## src/rtl/sram_write_buffer.sv

```systemverilog
// Posted-write buffer between the CPU bus and the SRAM controller.
// Writes are queued and drained in order; reads wait for the queue to drain.
module sram_write_buffer #(
  parameter int DEPTH_LOG2 = 2
) (
  input  logic        clk,
  input  logic        reset,
  input  logic [16:0] bus_addr,
  input  logic [31:0] bus_wrdata,
  input  logic [3:0]  bus_bytesel,
  input  logic        bus_wren,
  input  logic        bus_strobe,
  output logic        bus_wait,
  output logic [31:0] bus_rddata,
  output logic [16:0] mem_addr,
  output logic [31:0] mem_wrdata,
  output logic [3:0]  mem_bytesel,
  output logic        mem_wren,
  output logic        mem_strobe,
  input  logic        mem_wait,
  input  logic [31:0] mem_rddata,
  output logic        wb_empty
);
  localparam int DEPTH = 1 << DEPTH_LOG2;
  localparam logic [DEPTH_LOG2:0] FULL_CNT = {1'b1, {DEPTH_LOG2{1'b0}}};

  typedef enum logic [1:0] {IDLE, WRITE, READ} state_t;
  state_t state;

  logic [16:0] fifo_addr [DEPTH];
  logic [31:0] fifo_data [DEPTH];
  logic [3:0]  fifo_bsel [DEPTH];

  logic [DEPTH_LOG2-1:0] wr_ptr, rd_ptr, nx_ptr, src_idx;
  logic [DEPTH_LOG2:0]   count;
  logic full, push, pop, rd_req, rd_done, use_fifo, ld_wr;
  logic [16:0] ld_addr;
  logic [31:0] ld_data;
  logic [3:0]  ld_bsel;

  assign full     = (count == FULL_CNT);
  assign push     = bus_strobe & bus_wren & ~full;
  assign rd_req   = bus_strobe & ~bus_wren;
  assign pop      = (state == WRITE) & ~mem_wait;
  assign rd_done  = (state == READ) & ~mem_wait & rd_req;
  assign nx_ptr   = rd_ptr + 1'b1;

  assign bus_wait   = bus_strobe & (bus_wren ? full : ~rd_done);
  assign bus_rddata = rd_done ? mem_rddata : 32'h0;
  assign wb_empty   = (count == '0) && (state != WRITE);

  // The head entry stays counted until the SRAM accepts it, so the next
  // write to issue is the head (from IDLE) or the entry behind it (from
  // WRITE); when that slot is only being filled this cycle, take the bus.
  always_comb begin
    src_idx  = (state == WRITE) ? nx_ptr : rd_ptr;
    use_fifo = (state == WRITE) ? (|count[DEPTH_LOG2:1]) : (|count);
    ld_wr    = use_fifo | push;
    ld_addr  = use_fifo ? fifo_addr[src_idx] : bus_addr;
    ld_data  = use_fifo ? fifo_data[src_idx] : bus_wrdata;
    ld_bsel  = use_fifo ? fifo_bsel[src_idx] : bus_bytesel;
  end

  always_ff @(posedge clk) begin
    if (push) begin
      fifo_addr[wr_ptr] <= bus_addr;
      fifo_data[wr_ptr] <= bus_wrdata;
      fifo_bsel[wr_ptr] <= bus_bytesel;
    end
  end

  always_ff @(posedge clk) begin
    if (reset) begin
      state       <= IDLE;
      wr_ptr      <= '0;
      rd_ptr      <= '0;
      count       <= '0;
      mem_strobe  <= 1'b0;
      mem_wren    <= 1'b0;
      mem_addr    <= '0;
      mem_wrdata  <= '0;
      mem_bytesel <= '0;
    end else begin
      if (push) wr_ptr <= wr_ptr + 1'b1;
      if (pop)  rd_ptr <= nx_ptr;
      case ({push, pop})
        2'b10:   count <= count + 1'b1;
        2'b01:   count <= count - 1'b1;
        default: ;
      endcase

      case (state)
        IDLE: begin
          if (ld_wr) begin
            mem_addr    <= ld_addr;
            mem_wrdata  <= ld_data;
            mem_bytesel <= ld_bsel;
            mem_wren    <= 1'b1;
            mem_strobe  <= 1'b1;
            state       <= WRITE;
          end else if (rd_req) begin
            mem_addr    <= bus_addr;
            mem_wren    <= 1'b0;
            mem_bytesel <= 4'hF;
            mem_strobe  <= 1'b1;
            state       <= READ;
          end
        end
        WRITE: begin
          if (!mem_wait) begin
            if (ld_wr) begin
              mem_addr    <= ld_addr;
              mem_wrdata  <= ld_data;
              mem_bytesel <= ld_bsel;
            end else begin
              mem_strobe <= 1'b0;
              state      <= IDLE;
            end
          end
        end
        READ: begin
          if (!mem_wait) begin
            mem_strobe <= 1'b0;
            state      <= IDLE;
          end
        end
        default: state <= IDLE;
      endcase
    end
  end
endmodule

```

## config.mk

```make
export PLATFORM = asap7
export DESIGN_NAME = sram_write_buffer
export DESIGN_NICKNAME = d
export VERILOG_FILES = /design/src/rtl/sram_write_buffer.sv
export SDC_FILE = /design/constraint.sdc
export NUM_CORES = 1
export LEC_CHECK = 0
export ABC_AREA = 0
export BUFFER_PORTS_ARGS = -buffer_cell BUFx2_ASAP7_75t_R
export CORE_MARGIN = 3
export CORE_UTILIZATION = 55
export CORNER = BC
export CTS_CLUSTER_SIZE = 10
export DETAILED_ROUTE_END_ITERATION = 10
export GPL_TIMING_DRIVEN = 1
export PLACE_DENSITY = 0.81
export SLEW_MARGIN = 15
export SYNTH_ARGS = -nofsm -noshare
export SYNTH_HDL_FRONTEND = slang
export SYNTH_SLANG_ARGS = --single-unit
```

## constraint.sdc

```tcl
# times in ps, capacitances in fF
create_clock -name clk -period 260 [get_ports clk]
set_input_delay 26 -clock clk [delete_from_list [all_inputs] [get_ports clk]]
set_output_delay 26 -clock clk [all_outputs]
set_load 1 [all_outputs]
```

# Yosys cells after proc, flatten, opt, wreduce, memory -nomap -nowiden
# Memory sizes are Yosys's and may differ from the RTL's.
# Index checks and enable logic that the tools add are counted.
# classes
addsub,4
eq_ne,11
mux,37
n_bitwise,12
reduce_logical,14
# op_table
cell,count
32-bit two-way mux,4
17-bit two-way mux,5
32-bit case mux with 2 select lines,1
17-bit case mux with 2 select lines,1
4-bit two-way mux,5
2-bit two-way mux,6
1-bit two-way mux,11
2-bit inequality test (second input constant),4
4-bit case mux with 2 select lines,1
4-bit AND reduction,2
1-bit bitwise AND,7
2-bit case mux with 3 select lines,1
3-bit case mux with 2 select lines,1
2-bit nonzero test,3
5-bit AND reduction,1
2-bit by 1-bit adder with 2-bit output (second input constant),2
2-bit by 1-bit equality test with 1-bit output (second input constant),2
2-bit equality test (second input constant),2
1-bit inverter,4
2-bit AND reduction,2
3-bit by 1-bit adder with 3-bit output (second input constant),1
3-bit equality test (second input constant),1
3-bit zero test,1
3-bit inequality test (second input constant),1
other kinds (9),9
# word_totals
reg_bits,64
ram_bits,212
in_bits,90
output_inout_bits,89
wordCells,90
mem_count,3
# mem_list
name,depth,word_bits,rd,rd_ports_with_merged_regs,wr,line_no,rtl
fifo_data,4,32,1,0,1,31,logic [31:0] fifo_data [DEPTH];
fifo_addr,4,17,1,0,1,30,logic [16:0] fifo_addr [DEPTH];
fifo_bsel,4,4,1,0,1,32,logic [3:0] fifo_bsel [DEPTH];

# Depth between registers and ports, before layout
# Gate-level depths: netlist of the first run.
# logic_depth
word_depth,7
ltp_mapped,9
mapped_depth_nobuf,6

# Worst setup path after synthesis of the first run
# Ideal clock, no wire load.
# synth_timing
path_type,register to register
from,reg rd_ptr[0]
to,reg mem_wrdata[11]
setup_time_ps,15.1
arrival_ps,201.1
required_time_ps,244.9
path_slack_ps,43.8
stages_incl_launch_ff,10
n_path_buf,3
period_less_slack_ps,216.2
path_cell_list,DFFHQNx1 -> BUFx2 -> BUFx3 -> BUFx2 -> AND2x2 -> AO21x1 -> AO22x1 -> AOI211x1 -> AO21x1 -> OA21x2
# synth_via
elab_chain_len,7
# synth_rtl
item,line_no,rtl
from (decl),34,"logic [DEPTH_LOG2-1:0] wr_ptr, rd_ptr, nx_ptr, src_idx;"
from (signal assigned),85,if (pop) rd_ptr <= nx_ptr;
2-bit by 1-bit adder with 2-bit output,46,assign nx_ptr = rd_ptr + 1'b1;
2-bit two-way mux *,56,src_idx = (state == WRITE) ? nx_ptr : rd_ptr;
memory 4 x 32 bit *,n/a,
32-bit two-way mux *,60,ld_data = use_fifo ? fifo_data[src_idx] : bus_wrdata;
32-bit two-way mux *,"94, 111",
32-bit two-way mux,110,if (!mem_wait) begin
32-bit case mux with 2 select lines *,92,case (state)
to (signal assigned),96,mem_wrdata <= ld_data;
to (signal assigned),113,mem_wrdata <= ld_data;
to (decl),16,"output logic [31:0] mem_wrdata,"
# Every way passes the cells marked *; elsewhere a longest branch is shown, timed or not. The select of a mux whose other input is x is not followed.
# A chain may end at the register's enable or synchronous reset.

# Worst setup path after layout of the first run
# layout_timing
from,reg rd_ptr[0]
to,reg mem_wrdata[7]
# Same word-level chain as after synthesis.

==> impl_results.md, run 1 <==
- TritonCTS clock tree: done
- Peak supply drop: around 0.012 V
- Starting density of the core: 0.562
- Slowest CP cell: DFFHQNx2
- Die Ht: ~25 um
- Clk Latency, worst-skew pair: 70 ps
- Combinational share of power: 0.465
- Routed Wire Length: 4.98 mm
- Clock Skew: a little under 5 ps
- Longest Clk Path Bufs: 3
- Worst-path clk slew: between 10 and 15 ps
- Final Hold Viols: 0
- Clk network pwr share: 0.148
- Leakage: roughly 140 nW
- Max frequency: 3940 MHz
- Flops & latches, synth: ~280
- Arr. time, crit path: approximately 310 ps
- Post-DRT Antenna Nets: 0
- H-tree Lvls: 2
- Commonest non-fill, non-tap cells in the layout: 408 x BUFx2, 320 x AO21x1, 274 x DFFHQNx1
- Tmin final: ~250 ps
- Core Rows: 70
- M2 wire length: about 1.7 mm
- Final worst-path cycle share: 0.977
- Max Slew Vio Count: 0
- Final setup violation count: 0
- DRC viols: 0
- CP Launch Point: rd_ptr[0]
- I/O pin count: between 150 and 200
- Layout fillers: approximately 1800
- GR Overflow Total: 0
- Average size of a mapped cell: around 0.13 um2
- Post-Syn Area: 204 um2
- Design Area, Final: approximately 240 um2
- Placed Area: between 200 and 250 um2
- CP Class: reg2reg
- Port Buffer Count: ~180
- Yosys warns: 1
- Clk sinks: ~280
- CP bufs+invs: 1
- Number of global-route vias before repair: 14829
- Final HPWL DP: 3.14 mm
- Area Growth Syn to Fin: 16.9%
- Slew of the pin with the lowest slew margin: 138 ps
- CP max FO: 64
- RSZ-0062 raised after global routing: false
- WL/cell: around 2.4 um
- Post-route setup TNS: 0 ps
- CP Cell Sequence: BUFx24 > AND2x2 > AO21x1 > AO22x1 > AOI211x1 > AO21x1 > OA21x2
- Largest net degree at the start of global routing: 65
- Hold_sp: bus_wren
- Net Sw Frac: 0.334
- Power Density: 36100 nW/um2
- Slowest stage delay, CP: ~60 ps
- Internal Pwr Total: around 5.7 mW
- Critical Path Source Type: register
- Die Wd: about 25 um
- Full die area: 637 um2
- Headroom to the max-slew limit: 0.568
- TritonRoute pass-1 iters: 4
- # nets final: 2006
- Critical Path End Type: register
- Sequential-to-total area share from yosys stat: 0.395
- Critical R2R Launch: rd_ptr[0]
- Cts bufs inserted: 35
- Commonest non-fill, non-tap cell in the layout: BUFx2
- Psw: around 2.9 mW
- Most used cell, CP: AO21x1
- M4 Routed Length: just under 600 um
- DR vias: 15918
- Initial drt markers: around 390
- Req. time, crit path: 320 ps
- Total global routing track utilization: 0.0902
- Clock Tree Root: BUFx4
- Routability cong.: approximately 0.56
- M3 WL: between 2 and 2.5 mm
- Mapped Cells: ~1600
- Syn Nets: ~1700
- Flop pwr share: 0.387
- CP top delay family: compound AO/OA/AOI/OAI gates
- Core area: between 300 and 400 um2
- Antenna diodes: 0
- Max_cap viols: 0
- Share of cells above drive strength 1: 0.392
- First-pass GRT wire length: 7.65 mm
- Status: finished, final reports clean
- Via density: 7.68
- Post-synth cell types: 34
- Hold crit path type: in2reg
==> Yosys cell counts, drive strengths merged <==
library cell,number,area share
NOR2,235,0.10
OA211,7,0.0040
INV,85,0.019
OAI22,17,0.012
OAI21,15,0.0086
AOI211,34,0.029
XOR2,1,0.00079
NAND3,1,0.00079
AND3,17,0.0073
DFFHQN,276,0.40
XNOR2,5,0.0039
AOI21,2,0.0011
AOI221,5,0.0050
AO22,62,0.040
AND2,115,0.050
AND5,2,0.0011
AO21,320,0.14
OR2,31,0.013
NAND2,26,0.011
AO221,36,0.026
BUF,136,0.055
OR3,20,0.0086
AO32,26,0.015
OR4,4,0.0020
AND4,2,0.0010
OA21,82,0.041
AO222,12,0.010
==> area by class of cell <==
| cell class | instances | area (um2) | area share |
|---|---|---|---|
| clock buffers | 53 | 7.49 | 0.0315 |
| clock inverters | 1 | 0.0729 | 0.000306 |
| inverters | 85 | 3.81 | 0.0160 |
| multi-input cells | 1077 | 108 | 0.454 |
| flip-flops and latches | 276 | 80.5 | 0.338 |
| well taps | 140 | 4.08 | 0.0171 |
| repair buffers | 441 | 34.0 | 0.143 |
==> flip-flops by register name (all words and copies together) (netlist names) <==
name	count
fifo_addr	68
mem_bytesel	4
state	2
fifo_bsel	16
mem_strobe	1
mem_wren	1
count	3
wr_ptr	2
mem_wrdata	32
rd_ptr	2
mem_addr	17
fifo_data	128
==> final timing paths <==
kind,end,depth (start not counted),slack [ps]
max,mem_wrdata[7],7,6
min,state[1],4,9
max reg2reg,mem_wrdata[7],7,6
min reg2reg,mem_bytesel[1],1,41
==> power groups by stage <==
stage | Sequential, mW | Clock, mW | Combinational (mW)
finish | 3.32 | 1.27 | 4.00
global route | 3.36 | 1.33 | 4.18
detailed placement | 3.37 | 0 | 3.78
global placement | 3.36 | 0 | 3.75
CTS | 3.32 | 1.27 | 3.99
floorplan | 3.32 | 0 | 3.28
==> repair_timing <==
item / 4_1_cts / 5_1_grt
setup buffers: 2 / 0
endpoints found under the setup margin: 33 / 32
hold buffers: 219 / 0
gates resized for setup: 3 / 1
endpoints found under the hold margin: 270 / 0
pin swaps: 0 / 0
==> worst min-delay path: cells and delay by family <==
family                 cells  cell delay [ps]
AOI/OAI and AO/OA          1               18
and+or+nand+nor            1               21
buffers and inverters      2               23
==> stage by stage <==
stage / cells / setup WS (ps) / power, mW / hold WS [ps] / utilization
after CTS: 2073 / 4.19 / 8.58 / 4.42 / 0.657
after global routing: 2073 / 0.780 / 8.87 / 2.83 / 0.657
after floorplan: 1574 / 43.8 / 6.59 / 29.6 / -
after detailed placement: 1798 / 21.4 / 7.16 / 40.4 / 0.592
final: 2073 / 5.89 / 8.59 / 9.01 / 0.657
after global placement: 1798 / 23.3 / 7.11 / 39.7 / 0.592
==> per-layer routing <==
metal	track usage	vias to the layer above	share of wire
M5	0.0344	2	0.059
M7	0	-	0
M4	0.0270	231	0.12
M2	0.185	8426	0.33
M1	-	6164	-
M3	0.190	1095	0.49
M6	0	0	0
==> logic make-up (layout without fill, tap and decap cells) <==
kind of cell | count (synthesis) | in the layout | share of synthesized area
flip-flops | 276 | 276 | 0.395
AND/OR/NAND/NOR | 453 | 453 | 0.197
XOR/XNOR | 6 | 6 | 0.00473
AO/OA/AOI/OAI | 618 | 618 | 0.330
buffers and inverters | 221 | 580 | 0.0738
(Power assumes the default switching activity.)
==> run 2: changes to the inputs <==
--- a/config.mk
+++ b/config.mk
@@ -6,6 +6,7 @@
 export NUM_CORES = 1
 export LEC_CHECK = 0
 export ABC_AREA = 0
+export ABC_CLOCK_PERIOD_IN_PS = 260
 export BUFFER_PORTS_ARGS = -buffer_cell BUFx2_ASAP7_75t_R
 export CORE_MARGIN = 3
 export CORE_UTILIZATION = 55
@@ -13,6 +14,7 @@
 export CTS_CLUSTER_SIZE = 10
 export DETAILED_ROUTE_END_ITERATION = 10
 export GPL_TIMING_DRIVEN = 1
+export MAX_ROUTING_LAYER = M5
 export PLACE_DENSITY = 0.81
 export SLEW_MARGIN = 15
 export SYNTH_ARGS = -nofsm -noshare
==> constraint.sdc (replaced) <==
# times in ps, capacitances in fF
create_clock -name clk -period 260 [get_ports clk]
set_input_delay 13 -clock clk [delete_from_list [all_inputs] [get_ports clk]]
set_output_delay 13 -clock clk [all_outputs]
set_load 1 [all_outputs]
==> impl_results.md, run 2 (synthesized netlist as in run 1, its figures left out) <==
- Internal Pwr Total: between 5 and 6 mW
- Final worst-path cycle share: 1.02
- Design Area, Final: between 200 and 250 um2
- First-pass GRT wire length: between 7 and 8 mm
- Placed Area: ~210 um2
- DR vias: 15955
- Slew of the pin with the lowest slew margin: about 190 ps
- Area Growth Syn to Fin: 19.2%
- Antenna diodes: 0
- Final HPWL DP: about 3.1 mm
- Via density: around 7.5
- Req. time, crit path: between 300 and 400 ps
- Max frequency: 3780 MHz
- Worst-path clk slew: 13 ps
- Clock Tree Root: BUFx4
- Hold crit path type: in2reg
- Full die area: about 640 um2
- Largest net degree at the start of global routing: 65
- TritonCTS clock tree: done
- Combinational share of power: 0.469
- Critical Path Source Type: register
- Headroom to the max-slew limit: 0.414
- Die Ht: 25.2 um
- # nets final: 2066
- H-tree Lvls: 2
- Power Total: approximately 8.6 mW
- Number of global-route vias before repair: between 10000 and 15000
- Reg with most FFs: fifo_data
- Layout fillers: around 1700
- Critical Path End Type: register
- Peak supply drop: 0.0136 V
- Core area: 362 um2
- CP max FO: 62
- Longest Clk Path Bufs: 3
- Tmin final: around 260 ps
- Cts bufs inserted: 34
- I/O pin count: ~180
- Flop pwr share: 0.389
- Core Rows: 70
- Net Sw Frac: 0.335
- Power Density: 35300 nW/um2
- GR Overflow Total: 0
- Clk Latency, worst-skew pair: 71 ps
- DRC viols: 0
- RSZ-0062 raised after global routing: false
- Final setup violation count: 1
- Max_cap viols: 0
- Leakage: ~140 nW
- Routed Wire Length: about 5.0 mm
- Status: finished with violations
- Worst setup margin: -4.21 ps
- M2 wire length: between 1.5 and 2 mm
- Psw: between 2 and 3 mW
- Commonest non-fill, non-tap cell in the layout: BUFx2
- Routability cong.: approximately 0.60
- Max Slew Vio Count: 0
- Die Wd: about 25 um
- Clock Skew: around 5 ps
- Arr. time, crit path: about 330 ps
- M4 Routed Length: around 570 um
- Max reg flops: roughly 130
- M3 WL: 2.57 mm
- Clk network pwr share: 0.143
- Share of cells above drive strength 1: 0.412
- WL/cell: roughly 2.4 um
- Final Hold Viols: 0
- Port Buffer Count: approximately 180
- Starting density of the core: 0.562
- Initial drt markers: around 340
- Post-DRT Antenna Nets: 0
- TritonRoute pass-1 iters: 4
- Commonest non-fill, non-tap cells in the layout: 469 x BUFx2, 320 x AO21x1, 273 x DFFHQNx1
- CP Class: reg2reg
- Clk sinks: 276
- Total global routing track utilization: 0.118
- Failing checks: setup timing
- Top Registers: fifo_data (128), fifo_addr (68), mem_wrdata (32)
==> run 2: cell types whose count changed in the layout (fill, tap and decap cells not counted), sizes merged <==
cell,delta
INV,-1
BUF,+58
==> run 2: routing by layer <==
| layer | track usage | share of wire | up-vias |
|---|---|---|---|
| M7 | - | 0 | - |
| M6 | - | 0 | 0 |
| M5 | 0.0262 | 0.048 | 0 |
| M4 | 0.0254 | 0.11 | 210 |
| M3 | 0.198 | 0.51 | 1061 |
| M2 | 0.188 | 0.33 | 8403 |
| M1 | - | - | 6281 |
==> run 2: layout make-up <==
cell class	instances	area, um2	area share
Timing Repair Buffer	502	38.8	0.160
Tap cell	140	4.08	0.0168
Clock buffer	50	7.10	0.0292
Multi-Input combinational cell	1077	108	0.447
Inverter	85	3.81	0.0157
Sequential cell	276	80.5	0.332
==> run 2: metrics by stage <==
| step | hold WS, ps | utilization | TNS (ps) | instances | setup slack [ps] |
|---|---|---|---|---|---|
| finish | 7.60 | 0.670 | -4.21 | 2130 | -4.21 |
| global route | 4.68 | 0.670 | 0 | 2130 | 1.14 |
| CTS | 4.51 | 0.668 | 0 | 2124 | 0.980 |
| detailed placement | 33.4 | 0.592 | 0 | 1794 | 20.2 |
| global placement | 33.7 | 0.592 | 0 | 1794 | 22.2 |
| floorplan | 16.6 | - | 0 | 1574 | 43.8 |
==> run 2: power groups by stage <==
stage	Clock, mW	Sequential [mW]	Combinational (mW)
after floorplan	0	3.32	3.28
after CTS	1.23	3.32	4.00
after global routing	1.28	3.37	4.19
after global placement	0	3.36	3.75
final	1.22	3.33	4.02
after detailed placement	0	3.37	3.78
==> run 2: repair_timing <==
action / in CTS / in global routing
setup buffers: 1 / 6
hold endpoints to repair: 274 / 0
hold buffers: 279 / 0
resized for setup: 3 / 4
pin swaps: 0 / 1
cloned: 0 / 0
endpoints found under the setup margin: 21 / 26
==> run 2: path summary, 6_finish.rpt <==
kind,start,end,slack [ps],depth (start not counted)
max,count[1],fifo_addr[0][3],-4,7
min,bus_wren,state[1],8,5
max reg2reg,count[1],fifo_addr[0][3],-4,7
min reg2reg,mem_bytesel[1],mem_bytesel[1],41,1
==> run 2: worst max-delay path, stage by stage (launching register included) <==
cell and delay, ps:
DFFHQNx2 53, NAND2x2 16, OA211x2 31, AND3x2 28, BUFx24 23, NOR2x2 16
AO21x1 19, BUFx2 14
==> run 3: changes to the inputs <==
--- a/config.mk
+++ b/config.mk
@@ -11,6 +11,7 @@
 export CORE_MARGIN = 3
 export CORE_UTILIZATION = 55
 export CORNER = BC
+export CTS_BUF_LIST = BUFx4_ASAP7_75t_R BUFx8_ASAP7_75t_R BUFx16f_ASAP7_75t_R
 export CTS_CLUSTER_SIZE = 10
 export DETAILED_ROUTE_END_ITERATION = 10
 export GPL_TIMING_DRIVEN = 1
==> constraint.sdc (replaced) <==
# times in ps, capacitances in fF
create_clock -name clk -period 260 [get_ports clk]
set_input_delay 13 -clock clk [delete_from_list [all_inputs] [get_ports clk]]
set_output_delay 13 -clock clk [all_outputs]
set_load 5 [all_outputs]
==> impl_results.md, run 3 (synthesized netlist as in run 1, its figures left out) <==
- Clk sinks: ~280
- Slowest stage delay, CP: approximately 53 ps
- Max Slew Vio Count: 0
- Total global routing track utilization: 0.118
- GR Overflow Total: 0
- Design Area, Final: between 200 and 250 um2
- Power Density: approximately 37000 nW/um2
- Full die area: 637 um2
- Max_cap viols: 0
- CP Cell Sequence: NAND2x2 > OA211x2 > BUFx3 > AND3x2 > BUFx6f > NOR2x1 > AO21x1 > BUFx2
- Final setup violation count: 0
- Worst-path clk slew: between 10 and 15 ps
- Worst r2r path cells: 8
- M2 wire length: around 1.7 mm
- M4 Routed Length: between 500 and 600 um
- Critical R2R Launch: count[1]
- Die Wd: approximately 25 um
- Final worst-path cycle share: 0.979
- DR vias: approximately 16000
- WL/cell: roughly 2.4 um
- TritonCTS clock tree: done
- Initial drt markers: 379
- H-tree Lvls: 2
- First-pass GRT wire length: 7.71 mm
- TritonRoute pass-1 iters: 4
- Final Hold Viols: 0
- Starting density of the core: 0.562
- Share of cells above drive strength 1: 0.412
- Routability cong.: 0.601
- Req. time, crit path: 323 ps
- Via density: between 7 and 8
- Hold crit path type: in2reg
- Port Buffer Count: approximately 180
- Core Rows: 70
- Clock Skew: between 5 and 6 ps
- Status: finished, final reports clean
- Leakage: 145 nW
- Hold_sp: bus_wren
- Layout fillers: about 1700
- Commonest non-fill, non-tap cell in the layout: BUFx2
- Post-DRT Antenna Nets: 0
- Place WS: about 20 ps
- Tmin final: 254 ps
- Peak supply drop: 0.0136 V
- Slowest CP cell: DFFHQNx2
- Power Total: a little under 9 mW
- Die Ht: 25.2 um
- R2R setup slack: about 5.5 ps
- Commonest non-fill, non-tap cells in the layout: 457 x BUFx2, 320 x AO21x1, 273 x DFFHQNx1
- Top Registers: fifo_data (128), fifo_addr (68), mem_wrdata (32)
- R2r endpoint: fifo_data[1][18]
- Routed Wire Length: 5.04 mm
- # nets final: just over 2000
- Worst setup margin: roughly 5.5 ps
- CP Class: reg2reg
- Final hold slack: just over 8 ps
- CP max FO: 42
- Clk Latency, worst-skew pair: 71 ps
- Max reg flops: between 100 and 150
- Arr. time, crit path: 317 ps
- DRC viols: 0
- Min-Delay Endpoint: state[1]
- Critical Path Source Type: register
- Antenna diodes: 0
- Longest Clk Path Bufs: 3
- Final HPWL DP: 3.11 mm
- Placed Area: ~210 um2
- Headroom to the max-slew limit: 0.597
- Clock Tree Root: BUFx4
- I/O pin count: ~180
- Core area: ~360 um2
- Post-route setup TNS: 0 ps
- Critical Path End Type: register
- Largest net degree at the start of global routing: 65
- Max frequency: between 3000 and 4000 MHz
- Reg with most FFs: fifo_data
- Number of global-route vias before repair: about 15000
- Cts bufs inserted: 34
- M3 WL: 2.57 mm
- Slew of the pin with the lowest slew margin: around 130 ps
- Area Growth Syn to Fin: 19.4%
- RSZ-0062 raised after global routing: false
- WHS Path Cells: 5
-- run 3: cell types whose count changed in the layout (fill, tap and decap cells not counted) --
cell and change:
BUFx4 +12, BUFx2 -12, BUFx8 +1, BUFx4f -1
-- run 3: worst max-delay path: cells and delay by family, from the launching register on --
kind,cells,cell delay (ps)
simple gates,3,57
flops,1,53
buf+inv,3,51
compound gates,2,49
-- run 3: what timing repair did --
item / in CTS / in global routing
pin swaps: 1 / 0
endpoints found under the hold margin: 274 / 0
gates resized for setup: 4 / 3
setup buffers: 1 / 6
hold buffers: 279 / 0
setup endpoints to repair: 25 / 23
-- run 3: layout make-up --
type	count	area (um2)	share of cell area
Tap cell	140	4.08	0.0168
Sequential cell	276	80.5	0.331
Timing Repair Buffer	502	38.8	0.160
Multi-Input combinational cell	1077	108	0.446
Inverter	85	3.81	0.0156
Clock buffer	50	7.51	0.0309
-- run 3: through the flow --
stage | utilization | cells
after global placement | 0.592 | 1794
after floorplan | - | 1574
after detailed placement | 0.592 | 1794
final | 0.671 | 2130
after global routing | 0.671 | 2130
after CTS | 0.669 | 2124
-- run 3: worst max-delay path by stage --
stage	start	to	slack [ps]
floorplan	rd_ptr[0]	mem_wrdata[11]	44
global placement	rd_ptr[0]	mem_wrdata[30]	22
detailed placement	rd_ptr[0]	mem_wrdata[30]	20
CTS	state[0]	bus_rddata[27]	2
global route	state[0]	bus_rddata[16]	2
finish	count[1]	fifo_data[1][18]	6
-- run 3: report_power, final --
part / internal [mW] / total, mW / switching [mW]
Combinational: 2.24 / 4.28 / 2.04
Sequential: 2.81 / 3.33 / 0.526
Clock: 0.723 / 1.28 / 0.559
Total: 5.76 / 8.89 / 3.13
-- run 3: layer usage --
layer	track usage	vias to the layer above	share of wire
M7	-	-	0
M6	-	0	0
M5	0.0261	0	0.046
M4	0.0249	194	0.10
M3	0.198	995	0.51
M2	0.187	8374	0.34
M1	-	6281	-
